<file path="src/rtl/stream_sink.sv">
// Stream sink: buffers upstream beats in a small FIFO and drains them under
// run/stall control, counting accepted and matching beats and faulting on a mismatch.
module stream_sink #(
    parameter int DEPTH = 4,
    parameter int WIDTH = 5
) (
    input  logic                    clk,
    input  logic                    reset,
    input  logic                    prev_valid,
    output logic                    this_ready,
    input  logic [WIDTH-1:0]        input_num,
    input  logic                    run,
    input  logic                    clear,
    input  logic [7:0]              stall_mask,
    input  logic [WIDTH-1:0]        expect_num,
    output logic [7:0]              pass_count,
    output logic [7:0]              accept_count,
    output logic [WIDTH-1:0]        last_num,
    output logic [$clog2(DEPTH):0]  occupancy,
    output logic [1:0]              state,
    output logic                    error
);
    localparam int AW = $clog2(DEPTH);
    localparam logic [AW:0]   FULL    = (AW+1)'(DEPTH);
    localparam logic [AW:0]   OCC_ONE = (AW+1)'(1);
    localparam logic [AW-1:0] PTR_ONE = AW'(1);

    localparam logic [1:0] S_IDLE   = 2'd0;
    localparam logic [1:0] S_ACTIVE = 2'd1;
    localparam logic [1:0] S_FAULT  = 2'd2;

    logic [WIDTH-1:0] mem [DEPTH];
    logic [AW-1:0]    wr_ptr, rd_ptr;
    logic [2:0]       phase;
    logic [1:0]       state_nxt;
    logic             push, pop, match;
    logic [WIDTH-1:0] head;

    // Ready depends on the registered fill level only, so upstream sees no comb loop.
    assign this_ready = (occupancy < FULL);
    assign head       = mem[rd_ptr];
    assign push       = prev_valid && this_ready;
    assign pop        = (state == S_ACTIVE) && (occupancy != '0) && !stall_mask[phase] && !clear;
    assign match      = (head == expect_num);

    // Storage needs no reset: reset discards contents by zeroing pointers and fill level.
    always_ff @(posedge clk) begin
        if (push) mem[wr_ptr] <= input_num;
    end

    always_ff @(posedge clk or negedge reset) begin
        if (!reset) begin
            wr_ptr    <= '0;
            rd_ptr    <= '0;
            occupancy <= '0;
        end else begin
            if (push) wr_ptr <= wr_ptr + PTR_ONE;
            if (pop)  rd_ptr <= rd_ptr + PTR_ONE;
            case ({push, pop})
                2'b10:   occupancy <= occupancy + OCC_ONE;
                2'b01:   occupancy <= occupancy - OCC_ONE;
                default: occupancy <= occupancy;
            endcase
        end
    end

    always_ff @(posedge clk or negedge reset) begin
        if (!reset) phase <= '0;
        else        phase <= phase + 3'd1;
    end

    always_ff @(posedge clk or negedge reset) begin
        if (!reset) begin
            pass_count   <= '0;
            accept_count <= '0;
            last_num     <= '0;
        end else begin
            if (pop) last_num <= head;
            if (clear)                                 accept_count <= '0;
            else if (push && accept_count != 8'hFF)    accept_count <= accept_count + 8'd1;
            if (clear)                                 pass_count <= '0;
            else if (pop && match && pass_count != 8'hFF) pass_count <= pass_count + 8'd1;
        end
    end

    always_ff @(posedge clk or negedge reset) begin
        if (!reset) state <= S_IDLE;
        else        state <= state_nxt;
    end

    // Clear dominates a same-cycle mismatch; a mismatch dominates run dropping.
    always_comb begin
        state_nxt = state;
        case (state)
            S_IDLE:   if (run && !clear) state_nxt = S_ACTIVE;
            S_ACTIVE: begin
                if (clear)              state_nxt = S_IDLE;
                else if (pop && !match) state_nxt = S_FAULT;
                else if (!run)          state_nxt = S_IDLE;
            end
            S_FAULT:  if (clear) state_nxt = S_IDLE;
            default:  state_nxt = S_IDLE;
        endcase
    end

    always_comb begin
        error = (state == S_FAULT);
    end

endmodule

</file>
<file path="config.mk">
export PLATFORM = asap7
export DESIGN_NAME = stream_sink
export DESIGN_NICKNAME = d
export VERILOG_FILES = /design/src/rtl/stream_sink.sv
export SDC_FILE = /design/constraint.sdc
export NUM_CORES = 1
export LEC_CHECK = 0
export BUFFER_PORTS_ARGS = -buffer_cell BUFx4_ASAP7_75t_R
export CAP_MARGIN = 20
export CORE_MARGIN = 1
export CORE_UTILIZATION = 37
export CORNER = TC
export CTS_BUF_LIST = BUFx16f_ASAP7_75t_R
export CTS_CLUSTER_DIAMETER = 15
export CTS_CLUSTER_SIZE = 10
export DETAILED_ROUTE_END_ITERATION = 7
export GPL_ROUTABILITY_DRIVEN = 0
export PLACE_DENSITY_LB_ADDON = 0.25
export SYNTH_ARGS = -nofsm -noshare
export SYNTH_HDL_FRONTEND = slang
export SYNTH_SLANG_ARGS = --single-unit
</file>
<file path="constraint.sdc">
# times in ps, capacitances in fF
create_clock -name clk -period 285 [get_ports clk]
set_input_delay 42.75 -clock clk [delete_from_list [all_inputs] [get_ports clk]]
set_output_delay 42.75 -clock clk [all_outputs]
set_load 1 [all_outputs]
</file>
==> results of run 1 <==
## state kept, by name, indices dropped and copies added (netlist names)
signal / count
mem: 20
accept_count: 8
pass_count: 8
last_num: 5
occupancy: 3
phase: 3
rd_ptr: 2
state: 2
wr_ptr: 2
## cell usage in the layout (no fill, tap or decap), drive strengths merged, types with 16 or more instances in the layout
master,synthesis,final
BUF,12,103
INV,40,42
DFFASRHQN,33,33
TIEHI,1,33
AO21,28,28
NAND2,28,28
NOR2,27,27
DFFHQN,20,20
OA21,16,16
## cell usage after synthesis
library cell  instances
AO21x1               28
OA211x2               7
AND3x2                2
AND2x2               14
AND3x1               10
OR3x1                 8
NAND3x1               1
NAND2x2               1
DFFASRHQNx1          33
AOI211x1              3
NAND2x1              27
BUFx12f               2
AND3x4                1
XNOR2x2              10
INVx3                 1
OR2x2                 7
AND5x1                2
XOR2x2                2
OR5x1                 1
INVx1                37
OAI22x1               2
AOI21x1               8
AND5x2                1
AOI22x1               2
OAI21x1               3
TIEHIx1               1
AND4x1                6
AOI221x1              1
DFFHQNx1             20
BUFx6f                1
AO32x1                3
AO221x1               1
INVx2                 2
OR4x1                 5
NOR2x1               27
BUFx2                 8
BUFx3                 1
OA21x2               16
## stage by stage
| step | setup slack [ps] | hold WS, ps |
|---|---|---|
| 2_1_floorplan | -20.18 | 21.59 |
| 4_1_cts | -24.91 | 15.38 |
| 6_report | -27.29 | 10.42 |
| 3_3_place_gp | -20.71 | 60.71 |
| 5_1_grt | -34.15 | 14.27 |
| 3_5_place_dp | -24.91 | 62.26 |
## power groups by stage
stage / logic, mW / clock network (mW) / registers [mW]
after floorplan: 0.271 / 0 / 0.331
after global placement: 0.378 / 0 / 0.334
after detailed placement: 0.380 / 0 / 0.334
after CTS: 0.398 / 0.245 / 0.331
after global routing: 0.417 / 0.251 / 0.333
final: 0.397 / 0.243 / 0.330
## logic make-up after synthesis
group	synth area share
AOI/OAI and AO/OA	0.1899
xor gates and xnor gates	0.04575
DFF	0.4360
and+or+nand+nor	0.2523
other	0.001040
buffers and inverters	0.07487
## area by class of cell
class                      instances  area share
multi-input combinational        200      0.3697
sequential                        53      0.3255
tie                               33     0.02561
clock buffer                       6     0.03415
clock inverter                     2    0.004140
tap                               78     0.04036
inverter                          40     0.03286
timing repair buffer              97      0.1677
## metal layers
metal | track usage | wire (um) | vias up
M1 | - | - | 1234
M2 | 0.1463 | 335 | 1671
M3 | 0.1287 | 402 | 138
M4 | 0.01571 | 53 | 43
M5 | 0.02408 | 36 | 0
M6 | 0 | 0 | 0
M7 | 0 | 0 | -
## repair_timing
action | 4_1_cts | 5_1_grt
gates resized for setup | 4 | 3
pin swaps | 3 | 7
gates cloned | 1 | 0
hold buffers | 0 | 0
setup endpoints to repair | 11 | 15
setup buffers | 3 | 3
## how the worst min path moves through the flow
stage,startpoint,end
3_3_place_gp,reset,phase[0]
6_report,reset,phase[0]
4_1_cts,reset,phase[0]
2_1_floorplan,reset,accept_count[0]
5_1_grt,reset,phase[0]
3_5_place_dp,reset,phase[0]
==> impl_metrics.toml, run 1 <==
[outcome]
outcome = "complete, but fails checks"
violations = "negative setup slack"

[cts]
clk_pin_slew_ps = 16
cts_root_buffer = "BUFx16f"
clkSinkCount = 53
htreeDepth = 2
numCtsBuffers = 5
insertion_delay_ps = 43
cts_tree = "done"
cts_buffer_depth = 2

[layout]
fin_cells = 509
area_delta_synth_final_pct = 33.97
fin_util = 0.5056
n_antenna_cell = 0
fillers = 599
design_area_um2 = 56.35
regArea_um2 = 18.34
multi_input_area_um2 = 20.83
fin_nets = 453
drive_above_1_share = 0.3991

[power]
ir_worst_vdd_v = 0.005780
p_sw_frac = 0.3167
power.switching_mw = 0.3072
leakage_nw = 51.56
sequentialPowerShare = 0.340
p_total_mw = 0.9698
pwr-share-clk = 0.250
power_frac_comb = 0.410
p_int_mw = 0.6626
power_density_nw_per_um2 = 17210

[drt]
wl_per_cell_um = 1.625
viasPerCell = 6.063
drc = 0
detail-route-antenna-nets = 0
dr.pass1.iters = 3
drtIter0Drc = 48
wirelength_um = 827
route.vias.total = 3086

[placement]
place_inst = 494
placed_cell_area_um2 = 53.26
post-dp-hpwl_um = 649.5
io_buffers = 50

[die]
die_y_um = 12.66
start_util = 0.3774
ios = 51
dieWidth_um = 12.66
die-area_um2 = 160.3
coreArea_um2 = 111.5
rows = 39

[sta]
finalSetupViolations = 10
timing.final.crit_share = 1.096
hold_viol_final = 0
slew_viol_final = 0
finalClockSkew_ps = 3.952
fin_crit_ps = 312.3
timing.fmax_ghz = 3.202
setup_tns_ps = -224.0
setup_slack_ps = -27.29
maxSlewHeadroom = 0.7014
grt_setup_unrepaired = "yes"
tightest_slew_ps = 95.56

[logic_synthesis]
avgSynthCellArea_um2 = 0.1379
synth.top_cell.area_share = 0.2974
synth_cell_types = 38
synth_warnings = 1
synthCells = 305
yosysSeqAreaShare = 0.4360
synth.area.top_cells = "DFFASRHQNx1 30%, DFFHQNx1 14%, AO21x1 5.8%, NAND2x1 5.6%, NOR2x1 5.6%"
synth.cell_area_um2 = 42.06
synth_seq_cells = 53
synth.largest_area_cell = "DFFASRHQNx1"

[global_routing]
track_usage = 0.06429
grt_max_degree = 34
grt_pass1_vias = 2959
grt_overflow_total = 0
grt_pass1_wl_um = 1355

[setup_path]
crit_start = "rd_ptr[1]"
cpMostUsedCell = "AO21x1"
cp_max_fo = 7
cp.arrival_ps = 337
crit_buf_inv = 2
startpoint_type = "flop"
cp_top_family = "compound AO/OA/AOI/OAI gates"
max_stage_delay_ps = 71
r2r-start = "rd_ptr[1]"
critical_path_class = "reg2reg"
r2r_cells = 8
path_cells = "BUFx6f > INVx5 > AO21x1 > XNOR2x2 > AOI211x1 > AND3x4 > AO21x1 > AND3x2"
required_ps = 310
crit_path_top_delay_cell = "DFFASRHQNx1"
r2r_slack_ps = -27
endpoint = "pass_count[5]"
path_depth = 8
r2r_end = "pass_count[5]"
cp-end-kind = "flop"

[flow_run]
drv_cap = 0

[worst_hold_path]
min_path_type = "in2async"
(Power assumes the default switching activity.)
==> run 2, diff against run 1 <==
--- a/config.mk
+++ b/config.mk
@@ -5,6 +5,7 @@
 export SDC_FILE = /design/constraint.sdc
 export NUM_CORES = 1
 export LEC_CHECK = 0
+export ABC_AREA = 1
 export BUFFER_PORTS_ARGS = -buffer_cell BUFx4_ASAP7_75t_R
 export CAP_MARGIN = 20
 export CORE_MARGIN = 1
==> constraint.sdc (replaced) <==
# times in ps, capacitances in fF
create_clock -name clk -period 320 [get_ports clk]
set_input_delay 48 -clock clk [delete_from_list [all_inputs] [get_ports clk]]
set_output_delay 48 -clock clk [all_outputs]
set_load 1 [all_outputs]
==> impl_metrics.toml, run 2 <==
[setup_path]
r2r_slack_ps = 2
cp.arrival_ps = 339
max_stage_delay_ps = 83
cp_max_fo = 6
crit_path_top_delay_cell = "DFFASRHQNx1"
critical_path_class = "reg2reg"
path_cells = "BUFx3 > OR2x2 > AND3x1 > OAI21x1 > NAND2x1 > NAND2x2 > NOR2x2 > NAND3x2 > NAND2x1 > OAI21x1"
cp-end-kind = "flop"
startpoint_type = "flop"
required_ps = 341

[cts]
clk_pin_slew_ps = 13
htreeDepth = 2
cts_buffer_depth = 2
cts_root_buffer = "BUFx16f"
cts_tree = "done"
insertion_delay_ps = 43
clkSinkCount = 53
numCtsBuffers = 5

[drt]
drc = 0
wl_per_cell_um = 1.514
dr.pass1.iters = 2
wirelength_um = 825
route.vias.total = 3145
detail-route-antenna-nets = 0
viasPerCell = 5.771
drtIter0Drc = 24

[logic_synthesis]
synth_seq_cells = 53
synth.top_cell.area_share = 0.2512
synth_warnings = 1
synth.area.top_cells = "DFFASRHQNx1 25%, DFFHQNx1 12%, OAI21x1 8.0%, NAND2x1 6.7%, OA21x2 5.5%"
synth_cell_types = 39
async_reset_ff_frac = 0.6226
avgSynthCellArea_um2 = 0.1361
yosysSeqAreaShare = 0.3683
synthCells = 366
synth_most_common_cell = "INVx1"
synth_commonest_cells = "50 x INVx1, 38 x NAND2x1, 34 x OAI21x1"
synthFlopType = "DFFASRHQNx1"
synth.cell_area_um2 = 49.81
synth.largest_area_cell = "DFFASRHQNx1"

[layout]
layout_common_cells = "50 x INVx1, 50 x BUFx4, 38 x NAND2x1"
top_register = "mem"
fin_nets = 483
fillers = 684
fin_cells = 545
area_delta_synth_final_pct = 23.24
n_antenna_cell = 0
largest_register_ffs = 20
top_regs = "mem x20, accept_count x8, pass_count x8"
drive_above_1_share = 0.3666

[die]
coreArea_um2 = 131.0
die_y_um = 13.60
ios = 51
start_util = 0.3801
rows = 42
dieWidth_um = 13.60
die-area_um2 = 185.0

[global_routing]
track_usage = 0.05870
grt_pass1_wl_um = 1373
grt_max_degree = 34
grt_overflow_total = 0
grt_pass1_vias = 2979

[sta]
fin_crit_ps = 317.6
timing.final.crit_share = 0.9924
setup_tns_ps = 0
whs_ps = 19.94
maxSlewHeadroom = 0.7029
finalClockSkew_ps = 3.273
tightest_slew_ps = 95.07
finalSetupViolations = 0
hold_viol_final = 0
slew_viol_final = 0
timing.fmax_ghz = 3.149
grt_setup_unrepaired = "yes"

[outcome]
outcome = "complete, no violations"

[worst_hold_path]
min_path_type = "in2async"

[placement]
place_inst = 536
io_buffers = 50
post-dp-hpwl_um = 664.3

[power]
power_density_nw_per_um2 = 16280
p_total_mw = 0.9990
leakage_nw = 51.06
ir_worst_vdd_v = 0.005895

[flow_run]
drv_cap = 0
run 2: cell types whose count changed after synthesis, moves of 8 or more:
cell / previous run / this run
INVx1: 37 / 50
OA21x2: 16 / 27
NAND2x2: 1 / 11
OAI21x1: 3 / 34
NAND2x1: 27 / 38
AOI21x1: 8 / 17
XNOR2x2: 10 / 2
AO21x1: 28 / 14
XOR2x2: 2 / 14
AND2x2: 14 / 5
run 2: routing by layer:
| metal | track usage | wire (um) | up-vias |
|---|---|---|---|
| M1 | - | - | 1305 |
| M2 | 0.1339 | 353 | 1697 |
| M3 | 0.1146 | 397 | 109 |
| M4 | 0.02109 | 45 | 34 |
| M5 | 0.01746 | 28 | 0 |
| M6 | 0 | 0 | 0 |
| M7 | 0 | 0 | - |
run 2: final cells by class:
cell class                 instances  area (um^2)  area share
tap                               84        2.449     0.03990
inverter                          62        3.047     0.04964
multi-input combinational        238        26.91      0.4385
timing repair buffer              67        6.823      0.1112
tie                               33        1.443     0.02352
clock buffer                       5        1.604     0.02613
clock inverter                     3       0.7582     0.01235
sequential                        53        18.34      0.2988
run 2: stage by stage:
stage               instance area, um^2  utilization  setup WS (ps)
detailed placement                58.93       0.4497        -0.3601
finish                            61.38       0.4684          2.443
CTS                               61.29       0.4677          1.638
floorplan                         51.21            -          15.32
global placement                  58.93       0.4497          1.291
global route                      61.38       0.4684         -7.541
run 2: kinds of logic (layout without fill, tap and decap cells):
logic type,after synthesis,in the layout,share of synthesized area
XOR/XNOR,16,16,0.05152
AO/OA/AOI/OAI,96,96,0.2114
other,1,33,0.0008782
flip-flops,53,53,0.3683
AND/OR/NAND/NOR,126,126,0.2775
buffers and inverters,74,137,0.09046
run 2: repair_timing:
action / CTS / global route
endpoints found under the setup margin: 0 / 7
hold buffers: 0 / 0
resized for setup: 0 / 0
setup buffers: 0 / 1
run 2: report_power, final:
group / switching [mW] / internal [mW] / leakage (nW)
Clock: 0.0847 / 0.115 / 3.00
Sequential: 0.0521 / 0.265 / 9.70
Combinational: 0.253 / 0.229 / 38.4
run 2: worst paths after layout:
path	from	endpoint	cells past startpoint
max	rd_ptr[1]	pass_count[1]	10
min	reset	accept_count[5]	1
max reg2reg	rd_ptr[1]	pass_count[1]	10
min reg2reg	accept_count[3]	accept_count[3]	1
max in group asynchronous	reset	pass_count[4]	1
min in group clk	clear	pass_count[6]	2
run 2: worst max-delay path: cells and delay by family, from the launching register on:
kind	cells	cell delay, ps
buf+inv	1	40
compound gates	2	27
flops	1	83
simple gates	7	144
==> run 3, diff against run 2 <==
==> constraint.sdc (replaced) <==
# times in ps, capacitances in fF
create_clock -name clk -period 340 [get_ports clk]
set_input_delay 51 -clock clk [delete_from_list [all_inputs] [get_ports clk]]
set_output_delay 51 -clock clk [all_outputs]
set_load 1 [all_outputs]
==> impl_metrics.toml, run 3 (same netlist as run 2, synthesis figures left out) <==
[placement]
io_buffers = 50
placed_cell_area_um2 = 58.35
place_ws_ps = 19.56
post-dp-hpwl_um = 655.9

[setup_path]
cp-end-kind = "flop"
startpoint_type = "flop"
critical_path_class = "reg2reg"
crit_path_top_delay_cell = "DFFASRHQNx1"
cp.arrival_ps = 340
cpMostUsedCell = "NAND2x2"
cp_max_fo = 7
max_stage_delay_ps = 73
path_cells = "INVx4 > AND3x4 > NAND2x2 > OR3x2 > NOR2x1 > AO21x2 > NAND2x2 > INVx5 > NAND2x2 > NAND2x2"
required_ps = 366

[cts]
cts_tree = "done"
cts_root_buffer = "BUFx16f"
ctsHoldBuffers = 0
cts_buffer_depth = 2
numCtsBuffers = 5
insertion_delay_ps = 43
clk_pin_slew_ps = 13
ctsResizeCount = 0
cts_setup_buffers = 0
htreeDepth = 2
clkSinkCount = 53

[sta]
maxSlewHeadroom = 0.7023
hold_viol_final = 0
tightest_slew_ps = 95.25
grt_setup_unrepaired = "no"
timing.fmax_ghz = 3.185
setup_slack_ps = 26.03
finalSetupViolations = 0
slew_viol_final = 0
finalClockSkew_ps = 3.515
fin_crit_ps = 314.0
timing.final.crit_share = 0.9235
setup_tns_ps = 0

[global_routing]
grt_overflow_total = 0
grt_pass1_vias = 3025
track_usage = 0.06009
grt_max_degree = 34
grt_pass1_wl_um = 1423

[power]
pwr-share-clk = 0.190
ir_worst_vdd_v = 0.004672
p_int_mw = 0.5626
leakage_nw = 49.49
power_frac_comb = 0.488
power.switching_mw = 0.3549
p_sw_frac = 0.3868
sequentialPowerShare = 0.323
power_density_nw_per_um2 = 15260

[die]
die-area_um2 = 185.0
ios = 51
dieWidth_um = 13.60
coreArea_um2 = 131.0
die_y_um = 13.60
start_util = 0.3801
rows = 42

[layout]
area_delta_synth_final_pct = 20.73
largest_register_ffs = 20
top_register = "mem"
layout_common_cells = "51 x INVx1, 50 x BUFx4, 38 x NAND2x1"
layout_commonest_cell = "INVx1"
fin_nets = 476
design_area_um2 = 60.13
top_regs = "mem x20, accept_count x8, pass_count x8"
n_antenna_cell = 0
drive_above_1_share = 0.3546

[drt]
dr.pass1.iters = 3
route.vias.total = 3160
viasPerCell = 5.874
drc = 0
drtIter0Drc = 53
wirelength_um = 828
wl_per_cell_um = 1.539
detail-route-antenna-nets = 0

[outcome]
outcome = "complete, no violations"

[worst_hold_path]
min_path_type = "in2async"

[flow_run]
drv_cap = 0
[run 3: cell count changes in the layout (fill, tap and decap cells not counted), sizes merged]
cell     change
INV          +2
BUF          -7
CKINVDC      -2
[run 3: layout make-up]
class	count	area, um^2
Tap cell	84	2.449
Inverter	62	3.047
Clock buffer	5	1.604
Timing Repair Buffer	60	6.153
Clock inverter	3	0.1750
Tie cell	33	1.443
Fill cell	681	70.92
Multi-Input combinational cell	238	26.91
Sequential cell	53	18.34
[run 3: layer usage]
| metal | part of all wire | track usage | wire length, um |
|---|---|---|---|
| M5 | 0.042 | 0.02159 | 35 |
| M3 | 0.47 | 0.1111 | 386 |
| M7 | 0 | 0 | 0 |
| M2 | 0.43 | 0.1417 | 357 |
| M4 | 0.058 | 0.02131 | 48 |
| M6 | 0 | 0 | 0 |
[run 3: path summary, 6_finish.rpt]
kind	startpoint	end	slack [ps]	depth (start not counted)
worst min register to register	accept_count[3]	accept_count[3]	62	1
worst min-delay path	reset	accept_count[5]	21	1
worst max-delay path	accept_count[1]	accept_count[1]	26	10
min in group clk	clear	pass_count[3]	35	2
max in group asynchronous	reset	rd_ptr[1]	291	1
worst max register to register	accept_count[1]	accept_count[1]	26	10
[run 3: power groups by stage]
stage          clock network (mW)  registers [mW]  logic, mW
6_report                    0.174           0.296      0.447
5_1_grt                     0.184           0.300      0.474
4_1_cts                     0.178           0.297      0.451
3_5_place_dp                    0           0.300      0.450
3_3_place_gp                    0           0.300      0.448
2_1_floorplan                   0           0.294      0.397
[run 3: stage by stage]
| step | power (mW) | utilization | cells | hold WS [ps] |
|---|---|---|---|---|
| final | 0.9176 | 0.4588 | 538 | 21.40 |
| after global routing | 0.9573 | 0.4588 | 538 | 21.40 |
| after CTS | 0.9257 | 0.4588 | 538 | 24.62 |
| after detailed placement | 0.7503 | 0.4453 | 530 | 61.49 |
| after global placement | 0.7478 | 0.4453 | 530 | 60.94 |
| after floorplan | 0.6913 | - | 398 | 29.84 |
[run 3: critical path: cells and delay by family, from the launching register on]
kind | cells | cell delay [ps]
AND/OR/NAND/NOR | 7 | 152
flip-flops | 1 | 73
AO/OA/AOI/OAI | 1 | 36
buffers and inverters | 2 | 34
